$ cat config.mk
export PLATFORM = ihp-sg13g2
export DESIGN_NAME = clk_div_prog_flat
export DESIGN_NICKNAME = d
export VERILOG_FILES = /design/src/rtl/clk_div_prog_pkg.sv /design/src/rtl/clk_div_prog_if.sv /design/src/rtl/clk_div_prog.sv /design/src/flat_wrapper.sv
export SDC_FILE = /design/constraint.sdc
export NUM_CORES = 1
export LEC_CHECK = 0
export ABC_AREA = 1
export BUFFER_PORTS_ARGS = -buffer_cell sg13g2_buf_2
export CAP_MARGIN = 20
export CORE_UTILIZATION = 55
export DETAILED_ROUTE_END_ITERATION = 7
export GPL_TIMING_DRIVEN = 0
export PLACE_DENSITY = 0.76
export SKIP_CTS_REPAIR_TIMING = 1
export SLEW_MARGIN = 20
export SYNTH_ARGS = -nofsm -noshare
export SYNTH_HDL_FRONTEND = slang
export SYNTH_SLANG_ARGS = --single-unit
$ cat constraint.sdc
create_clock -name clock -period 2.74 [get_ports clock]
set_input_delay 0 -clock clock [delete_from_list [all_inputs] [get_ports clock]]
set_output_delay 0 -clock clock [all_outputs]
set_load 0.05 [all_outputs]
$ cat src/rtl/clk_div_prog_pkg.sv
// rtl/clk_div_prog_pkg.sv - shared defaults for the programmable clock divider
package clk_div_pkg;

    localparam int DEFAULT_WIDTH     = 17;
    localparam int DEFAULT_RESET_DIV = 2 ** 16;

endpackage

$ cat src/rtl/clk_div_prog_if.sv
// rtl/clk_div_prog_if.sv - control and output bundle of the programmable clock divider
import clk_div_pkg::*;

interface clk_div_prog_if #(
    parameter int WIDTH = DEFAULT_WIDTH
);
    logic             enable;
    logic [WIDTH-1:0] div_value;
    logic             div_load;
    logic             div_clock;
    logic             tick;
    logic             load_pending;

    modport master (
        output enable, div_value, div_load,
        input  div_clock, tick, load_pending
    );

    modport slave (
        input  enable, div_value, div_load,
        output div_clock, tick, load_pending
    );
endinterface

$ cat src/rtl/clk_div_prog.sv
// rtl/clk_div_prog.sv - programmable divider producing a 2*D square wave and a tick every D cycles
import clk_div_pkg::*;

module clk_div_prog #(
    parameter int WIDTH     = DEFAULT_WIDTH,
    parameter int RESET_DIV = DEFAULT_RESET_DIV
) (
    input logic           clock,
    input logic           reset,
    clk_div_prog_if.slave bus
);

    localparam logic [WIDTH-1:0] RST_DIV = WIDTH'(RESET_DIV);

    logic [WIDTH-1:0] cnt;
    logic [WIDTH-1:0] div_q;
    logic [WIDTH-1:0] pend_q;
    logic             div_clock_q;
    logic             tick_q;
    logic             pending_q;
    logic [WIDTH-1:0] load_div;
    logic             terminal;

    // A zero divisor is meaningless; it is folded to 1 as soon as it is seen.
    function automatic logic [WIDTH-1:0] eff_div(input logic [WIDTH-1:0] v);
        return (v == '0) ? WIDTH'(1) : v;
    endfunction

    always_comb begin
        load_div = eff_div(bus.div_value);
        terminal = bus.enable && (cnt == WIDTH'(div_q - WIDTH'(1)));
    end

    always_ff @(posedge clock or posedge reset) begin
        if (reset) begin
            cnt         <= '0;
            div_q       <= RST_DIV;
            pend_q      <= RST_DIV;
            div_clock_q <= 1'b0;
            tick_q      <= 1'b0;
            pending_q   <= 1'b0;
        end else if (!bus.enable) begin
            // Idle cycles are a safe point to switch divisors immediately.
            tick_q <= 1'b0;
            if (bus.div_load) begin
                div_q     <= load_div;
                cnt       <= '0;
                pending_q <= 1'b0;
            end else if (pending_q) begin
                div_q     <= pend_q;
                cnt       <= '0;
                pending_q <= 1'b0;
            end
        end else if (terminal) begin
            cnt         <= '0;
            tick_q      <= 1'b1;
            div_clock_q <= ~div_clock_q;
            if (bus.div_load) begin
                div_q     <= load_div;
                pending_q <= 1'b0;
            end else if (pending_q) begin
                div_q     <= pend_q;
                pending_q <= 1'b0;
            end
        end else begin
            // Mid-period loads wait for the terminal edge so no period is truncated.
            cnt    <= cnt + WIDTH'(1);
            tick_q <= 1'b0;
            if (bus.div_load) begin
                pend_q    <= load_div;
                pending_q <= 1'b1;
            end
        end
    end

    assign bus.div_clock    = div_clock_q;
    assign bus.tick         = tick_q;
    assign bus.load_pending = pending_q;

endmodule

$ cat src/flat_wrapper.sv
// flat-port wrapper written by rule: the top's interface ports become plain ports
module clk_div_prog_flat 
#(
    parameter int WIDTH     = DEFAULT_WIDTH,
    parameter int RESET_DIV = DEFAULT_RESET_DIV
)
  (clock, reset, bus_enable, bus_div_value, bus_div_load, bus_div_clock, bus_tick, bus_load_pending);
  clk_div_prog_if #(.WIDTH(WIDTH)) bus_i ();
  input logic clock;
  input logic reset;
  input wire logic [$bits(bus_i.enable)-1:0] bus_enable;
  input wire logic [$bits(bus_i.div_value)-1:0] bus_div_value;
  input wire logic [$bits(bus_i.div_load)-1:0] bus_div_load;
  output wire logic [$bits(bus_i.div_clock)-1:0] bus_div_clock;
  output wire logic [$bits(bus_i.tick)-1:0] bus_tick;
  output wire logic [$bits(bus_i.load_pending)-1:0] bus_load_pending;
  assign bus_i.enable = bus_enable;
  assign bus_i.div_value = bus_div_value;
  assign bus_i.div_load = bus_div_load;
  assign bus_div_clock = bus_i.div_clock;
  assign bus_tick = bus_i.tick;
  assign bus_load_pending = bus_i.load_pending;
  clk_div_prog #(.WIDTH(WIDTH), .RESET_DIV(RESET_DIV)) u_core (.clock(clock), .reset(reset), .bus(bus_i));
endmodule
==> results.md, run 1 <==
- Clock tree synthesis found a total of 54 sinks.
- The final-layout setup total negative slack is 0 ps.
- The flip-flop cell with the highest count after synthesis is sg13g2_dfrbpq_1.
- Dividing the detail-routed via count by the number of cells gives 5.90.
- The type of element launching the critical path is a register.
- Synthesis produced 381 cells.
- Before antenna repair, the detailed router went through 4 iterations.
- In this run, synthesis produced a sequential element count of 54.
- In the global route stage, Metal4 resource usage came out at 0.
- The detail route stage leaves a number of antenna-violating nets equal to 0.
- Clock tree synthesis selected as its root buffer the cell sg13g2_buf_4.
- Measured along the x axis, the die boundary spans 136 um.
- The final standard cell area without fillers is 6460 um^2.
- Based on the critical path, the design can be clocked at up to 413 MHz.
- For this design, the slowest cell found on the critical path is sg13g2_dfrbpq_1.
- The type of the worst setup path is register to register.
- The global-route wire length before repair is 14.8 mm.
- For this block, the routed nets add up to 9.23 mm of wire.
- The initial utilization of the core area, before any placement, comes to 0.569.
- The number of rows created at floorplan is 26.
- The number of nets in the synthesized netlist is 402.
- For this run, global-route usage on Metal3 was measured as 0.108.
- The portion of the post-synthesis area used by sequential elements is 0.471.
- The initial antenna violation count is 0.
- CTS built an H-tree with a depth of 3.
- The worst endpoint data arrival time is 2550 ps.
- The critical path data required time is 2860 ps.
- Traced cell by cell, the critical path runs through nor2_2, nand4_1, nor3_2, nand4_1, buf_2, nor3_2, nand4_1, nand2_1, nor2b_1, nor3_1, nand3_1, buf_1, buf_2, buf_1, buf_2, buf_2, nand4_1, nand2_1.
- The clock period could shrink to 2420 ps.
- The biggest cell delay along the critical path is 240 ps.
- The final layout contains 482 nets.
- The largest driver fanout on the critical path is 8.
- In the post-synthesis netlist, the cell with the most instances is sg13g2_nand2_1.
- The floorplan step defined a die boundary enclosing 18500 um^2.
- The final setup skew is 4.93 ps.
- The detailed placer's ending HPWL is 7.02 mm.
- The fraction of final layout cells with drive strength greater than 1 is 0.106.
- The part of the power in registers is 0.685.
- The total number of vias is 2722.
- After synthesis, the cell types taking the most area are sg13g2_dfrbpq_1 47%, sg13g2_nand2_1 14%, sg13g2_xnor2_1 5.4%.
- The worst hold path passes through 4 cells.
- The share of power burned in combinational logic is 0.152.
- The number of global-route vias before repair is 2655.
- Compared with the post-synthesis result, the final layout area differs by 15.0%.
- The post-placement cell area is 5990 um^2.
- The switching share of total power is 0.198.
- Clock-pin slew was measured on the worst setup and hold paths at 50 ps.
- The combined buffer and inverter count along the critical path is 6.
- The worst-case clock buffer depth is 2.
- The number of max-slew violations in the final report is 0.
- The run finished with clean final reports.
- The number of buffers created by CTS is 9.
- Across the run, the number of max-cap violations was 0.
- The region available for standard cell placement spans 9860 um^2.
- The worst pin sits at a relative slew slack of 0.860.
- After synthesis the cells add up to 5610 um^2.
- In this run the power density over the cells is 275 nW/um^2.
- The depth of the most critical reg-to-reg path is 18.
- The distinct cell type count after synthesis is 25.
- The latest clock arrival within the worst-skew pair is 240 ps.
- The commonest cells after synthesis are 108 x sg13g2_nand2_1, 54 x sg13g2_dfrbpq_1, 34 x sg13g2_nor2_1.
- After detailed routing, the average wire length per cell comes to 20.0 um.
- The pin slew with the least headroom to its limit is 350 ps.
- For this run, the number of Yosys warnings is 1.
- The total number of cells along the worst setup path is 18.
- The internal power is 1.43 mW.
- Entering global routing, the biggest net connects 9 pins.
- The layer carrying the most global-route usage is Metal2.
- Setup violations remaining at the end of the flow were counted as 0.
- The global-route usage over all layers is 0.0706.
- The number of endpoints with negative hold slack in the final report is 0.
- The share of power burned in the clock network is 0.163.
- The max-fanout violation count was 0.
- Routability-driven placement finished with a final weighted congestion of 0.481.
- The synthesized design spends more area on one cell type than any other, namely sg13g2_dfrbpq_1.
- 0 antenna diodes ended up in the layout.
- From bottom edge to top edge, the die measures 136 um.
- The TritonCTS clock tree is built.
- Summed over all layers, the global routing overflow is 0.
- The detailed router finished its first iteration with 182 violations.
- The worst hold path belongs to the class primary input to register.
- Buffers placed on the I/O ports in this run total 22.
- A synthesized cell averages 14.7 um^2.
- Setup repair after global routing left no endpoint under its margin.
- The static power due to leakage is 245 nW.
- The worst-case IR drop observed on VDD is 3520 uV.
- The net switching power figure is 0.353 mW.
- In this design, the largest share of critical-path delay is due to simple AND/OR/NAND/NOR gates.
- Of the available clock period, the critical path in the final layout requires 0.885.
- The area share of the largest cell type after synthesis is 0.471.
- 24 I/O pins were placed.
- After detailed routing, the number of remaining DRC violations is 0.
- The kind of end point of the critical path is a register.
- Tap insertion was completed with 0 tapcells.
- The Metal2 capacity usage during global routing is 0.183.
-- power groups by stage --
stage,sequential (mW),clock [mW],combinational [mW]
floorplan,1.22,0,0.193
global placement,1.23,0,0.235
detailed placement,1.23,0,0.251
CTS,1.22,0.299,0.251
global route,1.22,0.333,0.304
finish,1.22,0.291,0.270
-- per-stage QoR --
stage / cells / hold slack [ps] / utilization / setup slack [ps] / total power [mW]
after detailed placement: 428 / 196 / 0.608 / 73.0 / 1.48
after CTS: 439 / -58.3 / 0.622 / 57.9 / 1.77
after global placement: 403 / 192 / 0.590 / 496 / 1.47
after global routing: 461 / 53.5 / 0.655 / 29.7 / 1.86
final: 461 / 54.8 / 0.655 / 316 / 1.78
after floorplan: 381 / 109 / - / 800 / 1.42
-- registers in the layout, summed over array words and instances (netlist names) --
signal                   count
u_core.bus.load_pending      1
u_core.bus.tick              1
u_core.bus.div_clock         1
u_core.div_q                17
u_core.cnt                  17
u_core.pend_q               17
-- final cells by class --
| class | count | area [um^2] |
|---|---|---|
| Fill cell | 505 | 3400 |
| Multi-Input combinational cell | 280 | 2650 |
| Sequential cell | 54 | 2650 |
| Timing Repair Buffer | 69 | 693 |
| Inverter | 32 | 174 |
| Buffer | 15 | 149 |
| Clock buffer | 9 | 131 |
| Clock inverter | 2 | 10.9 |
-- per-layer routing --
layer   wire length [um]  vias to the layer above
Metal1                 -                     1446
Metal2              5110                     1209
Metal3              3840                       65
Metal4               286                        2
Metal5                 2                        -
-- final timing paths --
path / start / endpoint / slack, ps
setup / recovery: u_core.div_q[1] / u_core.pend_q[4] / 320
hold reg to reg: u_core.pend_q[15] / u_core.pend_q[15] / 290
setup reg to reg: u_core.div_q[1] / u_core.pend_q[4] / 320
min in group asynchronous: reset / u_core.cnt[7] / 240
hold / removal: bus_div_value[0] / u_core.pend_q[0] / 50
max in group asynchronous: reset / u_core.pend_q[5] / 2050
-- tightest hold or removal path, delay by kind of cell --
family	cells	cell delay, ps
buffers and inverters	1	60
and+or+nand+nor	3	210
-- cell usage in the layout, fill, tap and decap left out, types with 11 or more instances in the layout --
cell / synthesis / routed
sg13g2_buf_2: 5 / 31
sg13g2_mux2_1: 16 / 16
sg13g2_nor2_1: 34 / 34
sg13g2_dfrbpq_1: 54 / 54
sg13g2_nand3_1: 32 / 32
sg13g2_nand4_1: 22 / 22
sg13g2_inv_1: 32 / 34
sg13g2_buf_1: 7 / 34
sg13g2_dlygate4sd3_1: 0 / 16
sg13g2_xnor2_1: 21 / 21
sg13g2_buf_4: 2 / 11
sg13g2_nand2_1: 108 / 108
-- logic make-up after synthesis --
group	count (synthesis)	share of synthesized area
AO/OA/AOI/OAI	13	0.0220
XOR/XNOR	25	0.0646
buffers and inverters	47	0.0575
flip-flops	54	0.471
multiplexers	16	0.0517
AND/OR/NAND/NOR	226	0.333
Power figures use the tool's default switching activity.
==> run 2, diff against run 1 <==
--- a/config.mk
+++ b/config.mk
@@ -11,6 +11,7 @@
 export CORE_UTILIZATION = 55
 export DETAILED_ROUTE_END_ITERATION = 7
 export GPL_TIMING_DRIVEN = 0
+export HOLD_SLACK_MARGIN = 0.06
 export PLACE_DENSITY = 0.76
 export SKIP_CTS_REPAIR_TIMING = 1
 export SLEW_MARGIN = 20
==> run 2 against run 1 <==
- combinational power is essentially flat
- first-iteration DRC count grew 11%
- power is essentially flat
- sequential power is essentially flat
- clock-buffer cell count is the same
- largest power group unchanged
- critical path depth is the same
- utilization grew 0.17 points
- clock skew is essentially flat
- final area grew 0.25%
- non-clock buffer count grew 1
- worst setup slack gained 4.9 ps
- final cell count grew 0.22%
==> results.md, run 2 (same netlist as run 1, synthesis figures left out) <==
- The biggest cell delay along the critical path is 240 ps.
- The maximum clock rate is 413 MHz.
- The fraction of final layout cells with drive strength greater than 1 is 0.106.
- The area of the die is 18500 um^2.
- Along the worst hold path, the cell count comes to 4.
- After routing, the total negative slack on setup checks comes to 0 ps.
- The largest registers in the layout are u_core.cnt x17, u_core.div_q x17, u_core.pend_q x17.
- The number of rows created at floorplan is 26.
- The dominant delay contributor by cell family on the critical path is simple AND/OR/NAND/NOR gates.
- Setup slack closes at 321 ps.
- The type of element launching the critical path is a register.
- The final critical path time including I/O delays and setup is 2420 ps.
- Across every metal layer, demand over resource in global routing totals 0.0706.
- The most common cell after layout, fill and taps aside is sg13g2_nand2_1.
- The first global-routing pass estimated 14.8 mm of wire.
- The number of antenna diodes in the final layout is 0.
- The kind of end point of the critical path is a register.
- Between clock sinks in the finished design, the worst skew comes to 5.29 ps.
- Clock tree synthesis selected as its root buffer the cell sg13g2_buf_4.
- In the layout the commonest cells are 108 x sg13g2_nand2_1, 54 x sg13g2_dfrbpq_1, 34 x sg13g2_inv_1, 34 x sg13g2_buf_1, 34 x sg13g2_nor2_1.
- The overall die width is 136 um.
- The detailed router's first-iteration violation count is 202.
- The global placer's final weighted congestion is 0.481.
- The total power per unit cell area is 275 nW/um^2.
- In this run the worst path has a maximum fanout of 8.
- The area overhead of the layout relative to synthesis is 15.3%.
- The detail route stage leaves a number of antenna-violating nets equal to 0.
- In this run, CTS created clock tree buffers numbering 9.
- 24 I/O pins were placed.
- The tap cell instance count is 0.
- The total number of H-tree levels is 3.
- Dividing the final minimum period by the clock period gives 0.883.
- The floorplan step set the die height to 136 um.
- The initial antenna violation count was 0.
- The number of fill cells is 504.
- The routed layout has 2689 vias.
- The critical path goes through nor2_2, nand4_1, nor3_2, nand4_1, buf_2, nor3_2, nand4_1, nand2_1, nor2b_1, nor3_1, nand3_1, buf_1, buf_2, buf_1, buf_2, buf_2, nand4_1, nand2_1.
- The number of maximum-capacitance constraint violations is 0.
- Across the VDD grid, the largest voltage drop is 3520 uV.
- The wire length reported by the detailed router is 9.23 mm.
- The total area inside the core boundary comes to 9860 um^2.
- TritonCTS built the clock tree.
- The layout net count is 483.
- The number of max-slew violations in the final report came to 0.
- The critical path data required time is 2860 ps.
- The clock passes through at most 2 buffers.
- The setup slack at placement is 73.0 ps.
- Setup repair after global routing left no endpoint under its margin.
- After detailed routing, the number of remaining DRC violations is 0.
- The number of buffer cells added on primary ports is 22.
- At the pin with the least slew margin, the transition time is 350 ps.
- The depth of the most critical reg-to-reg path is 18.
- The worst endpoint data arrival time is 2530 ps.
- Measured on the finished design, the core utilization comes to 0.656.
- The flow ran to the end, and the final reports show no timing, DRC or antenna violations.
- The number of global-route vias before repair came to 2655.
- Once detailed placement completed, the half-perimeter wirelength came to 7.02 mm.
- Summed over all layers, the global routing overflow is 0.
- Measured against its own limit, the worst slew margin works out to 0.860.
- Setup violations remaining at the end of the flow were counted as 0.
- The combined buffer and inverter count along the critical path is 6.
- The pre-antenna-repair detailed-routing pass consisted of 4 iterations.
- The number of clock sinks seen by CTS is 54.
- The via density per instance is 5.82.
- For this design, the slowest cell found on the critical path is sg13g2_dfrbpq_1.
- The post-detailed-route wirelength per cell is 20.0 um.
- The latest clock arrival within the worst-skew pair is 230 ps.
- The post-CTS clock slew at the launch and capture registers of the worst setup and hold paths is 50 ps.
- The total number of cells along the worst setup path is 18.
- The pin count of the biggest net entering global routing is 9.
- The type of the worst setup path is register to register.
- The number of endpoints with negative hold slack in the final report is 0.
- The max-fanout violation count was 0.
- The tightest min-delay check is of the primary input to register type.
- In this run the static leakage power is 244 nW.
- The initial standard-cell utilization of the core is 0.569.
==> run 2: power breakdown <==
| part | total [mW] | internal (mW) | switching [mW] |
|---|---|---|---|
| combinational | 0.271 | 0.131 | 0.140 |
| clock | 0.289 | 0.123 | 0.165 |
| sequential | 1.22 | 1.17 | 0.0458 |
| total | 1.78 | 1.43 | 0.351 |
==> run 2: worst min-delay path: stages <==
cell and delay (ps):
sg13g2_buf_1 80, sg13g2_buf_1 100, sg13g2_nand4_1 50, sg13g2_nand2_1 40
==> run 2: area by class of cell <==
cell class / instances / area (um^2) / area share
plain buffers: 15 / 149 / 0.0230
clock buffers: 9 / 131 / 0.0202
clock inverters: 2 / 10.9 / 0.00168
inverters: 32 / 174 / 0.0269
multi-input cells: 280 / 2650 / 0.410
flip-flops and latches: 54 / 2650 / 0.409
repair buffers: 70 / 709 / 0.110
==> run 2: routing by layer <==
layer / wire (um) / up-vias / GRT usage / share of wire
Metal2: 4820 / 1167 / 0.183 / 0.52
Metal4: 553 / 0 / 0 / 0.060
Metal3: 3860 / 74 / 0.108 / 0.42
Metal5: 0 / - / 0 / 0
Metal1: - / 1448 / - / -
==> run 2: through the flow <==
| stage | instances | instance area [um^2] | hold WS (ps) | power [mW] |
|---|---|---|---|---|
| finish | 462 | 6470 | 77.6 | 1.78 |
| CTS | 439 | 6140 | -58.3 | 1.77 |
| floorplan | 381 | 5610 | 109 | 1.42 |
| global route | 462 | 6470 | 70.1 | 1.86 |
| global placement | 403 | 5810 | 192 | 1.47 |
| detailed placement | 428 | 5990 | 196 | 1.48 |
==> run 2: path summary, 6_finish.rpt <==
kind	startpoint	to	slack [ps]
max	u_core.div_q[1]	u_core.pend_q[4]	320
min	bus_div_load	u_core.pend_q[15]	80
max reg2reg	u_core.div_q[1]	u_core.pend_q[4]	320
min reg2reg	u_core.pend_q[15]	u_core.pend_q[15]	290
max in group asynchronous	reset	u_core.pend_q[5]	2030
min in group asynchronous	reset	u_core.cnt[7]	260
==> run 3, diff against run 2 <==
--- a/config.mk
+++ b/config.mk
@@ -12,7 +12,7 @@
 export DETAILED_ROUTE_END_ITERATION = 7
 export GPL_TIMING_DRIVEN = 0
 export HOLD_SLACK_MARGIN = 0.06
-export PLACE_DENSITY = 0.76
+export PLACE_DENSITY = 0.83
 export SKIP_CTS_REPAIR_TIMING = 1
 export SLEW_MARGIN = 20
 export SYNTH_ARGS = -nofsm -noshare
==> run 3 against run 2 <==
- die area did not move
- largest cell class is now registers
- global-route usage down 0.23 points
- sequential share of layout area grew 0.17 points
- worst setup slack lost 230 ps
- critical path depth stayed put
- critical path type unchanged
- worst hold slack worse by 10 ps
==> results.md, run 3 (same netlist as run 1, synthesis figures left out) <==
- In the routed layout, each cell is associated on average with a via count of 5.95.
- Across the run, the number of max-cap violations was 0.
- The number of buffer cells added on primary ports is 22.
- The number of max-slew violations in the final report is 0.
- The critical path data required time is 2850 ps.
- The worst path meets setup with 94.6 ps of slack.
- In this run the clock root is driven by a sg13g2_buf_4.
- The clock net in this run drives a total of 54 sinks.
- In this run the power density over the cells is 277 nW/um^2.
- The final setup skew is 4.77 ps.
- Counting tap cells, the placed design contains a total of 426 instances.
- The final instance count without filler cells is 461.
- The first detailed-routing pass took 4 iterations.
- The detailed router's first-iteration violation count is 195.
- The worst endpoint data arrival time is 2750 ps.
- The flow inserted 0 tap cells.
- The post-placement cell area is 5980 um^2.
- The H-tree was split into 3 levels.
- Detailed placement ended at an HPWL of 6.87 mm.
- The largest registers in the layout are u_core.cnt x17, u_core.div_q x17, u_core.pend_q x17.
- Of all nets on the critical path, the largest fanout is 8.
- The maximum ir drop on the vdd rail is 3280 uV.
- The pin slew with the least headroom to its limit is 311 ps.
- Based on the critical path, the design can be clocked at up to 378 MHz.
- The global-route usage over all layers is 0.0683.
- The type of the worst setup path is register to register.
- The first global-routing pass estimated 14.6 mm of wire.
- The final core area utilization is 0.654.
- The final cycle utilization of the critical path is 0.965.
- The fraction of final layout cells with drive strength greater than 1 is 0.0998.
- The height of the die is 136 um.
- The routed design has 9.45 mm of wire.
- The static power due to leakage is 248 nW.
- The run finished with clean final reports.
- The global placer's final weighted congestion is 0.483.
- Measured against its own limit, the worst slew margin works out to 0.876.
- The TritonCTS clock tree is built.
- From synthesis to final layout, the design area changed by 14.8%.
- The worst setup path is launched from a register.
- The footprint of the flip-flops and latches is 2650 um^2.
- The number of global-route vias before repair was 2682.
- The max-fanout violation count is 0.
- The area of the die is 18500 um^2.
- The classification of the worst-slack hold path is primary input to register.
- The layout net count is 482.
- The total number of vias is 2744.
- The finished cells cover 6440 um^2.
- In the layout the commonest cells are 108 x sg13g2_nand2_1, 54 x sg13g2_dfrbpq_1, 36 x sg13g2_buf_1.
- The pin count of the biggest net entering global routing is 9.
- The total power draw is 1.78 mW.
- The number of diodes added for antenna fixing is 0.
- Dividing the detail-routed wire length by the instance count gives 20.5 um.
- After detailed routing, the number of remaining DRC violations is 0.
- The core region is 9860 um^2.
- The initial antenna violation count was 0.
- Clock-pin slew was measured on the worst setup and hold paths at 50 ps.
- The setup slack at placement is 43.0 ps.
- The number of fill cells is 491.
- The initial standard-cell utilization of the core is 0.569.
- The number of nets with antenna violations after detailed routing is 0.
- Clock latency on the worst-skew pair, taken at its later pin, is 230 ps.
- The clock period could shrink to 2650 ps.
- The number of endpoints with negative hold slack in the final report is 0.
- In the final layout, the multi-input gates occupy 2650 um^2.
- The I/O pin count is 24.
- The worst setup path is captured at a register.
- The worst-case clock buffer depth is 2.
- The die is 136 um wide.
- The number of setup violations in the final report is 0.
- The sum of overflow across all layers after global routing is 0.
- The number of buffers created by CTS is 9.
- The flop-to-flop setup slack is 90 ps.
- The most common cell after layout, fill and taps aside is sg13g2_nand2_1.
- The initialized floorplan defines 26 standard-cell rows.
-- run 3: cell types whose count changed in the layout (fill, tap and decap cells not counted) --
cell,delta
sg13g2_nor3_2,-1
sg13g2_nor3_1,+1
sg13g2_buf_1,+2
sg13g2_dlygate4sd3_1,-1
sg13g2_buf_2,-2
-- run 3: final timing paths --
check / from / end / depth (start not counted)
worst min-delay path: bus_div_load / u_core.pend_q[15] / 4
worst min register to register: u_core.bus.div_clock / u_core.bus.div_clock / 1
max in group asynchronous: reset / u_core.bus.tick / 5
worst max-delay path: u_core.div_q[1] / u_core.pend_q[5] / 18
min in group asynchronous: reset / u_core.pend_q[4] / 3
worst max register to register: u_core.div_q[1] / u_core.pend_q[5] / 18
-- run 3: stage by stage --
step / setup TNS (ps) / hold slack [ps]
6_report: 0 / 67.5
3_5_place_dp: 0 / 198
4_1_cts: 0 / -48.4
2_1_floorplan: 0 / 109
5_1_grt: -779 / 78.9
3_3_place_gp: 0 / 194
-- run 3: metal layers --
layer / vias to the layer above / GRT usage / routed length, um
Metal1: 1446 / - / -
Metal2: 1222 / 0.170 / 5120
Metal3: 76 / 0.109 / 3920
Metal4: 0 / 0.000764 / 413
Metal5: - / 0 / 0
-- run 3: final cells by class --
class,instances,share of cell area
clock inverter,2,0.00169
timing repair buffer,69,0.107
buffer,15,0.0231
sequential,54,0.410
inverter,32,0.0270
multi-input combinational,280,0.410
clock buffer,9,0.0203
-- run 3: worst max-delay path, stage by stage (launching register included) --
cell and delay (ps):
sg13g2_dfrbpq_1 240, sg13g2_nor2_2 120, sg13g2_nand4_1 150, sg13g2_buf_2 120
sg13g2_nor3_2 150, sg13g2_nand4_1 210, sg13g2_nor3_2 140, sg13g2_nand4_1 200
sg13g2_buf_1 110, sg13g2_a21oi_1 80, sg13g2_nor2_1 50, sg13g2_nand3_1 80
sg13g2_buf_1 110, sg13g2_buf_2 90, sg13g2_buf_1 150, sg13g2_buf_2 130
sg13g2_buf_1 170, sg13g2_nand4_1 150, sg13g2_nand2_1 70
-- run 3: power breakdown --
group	internal (mW)	switching, mW	total [mW]
registers	1.17	0.0479	1.22
logic	0.130	0.145	0.276
clock network	0.124	0.165	0.289
total	1.43	0.358	1.78
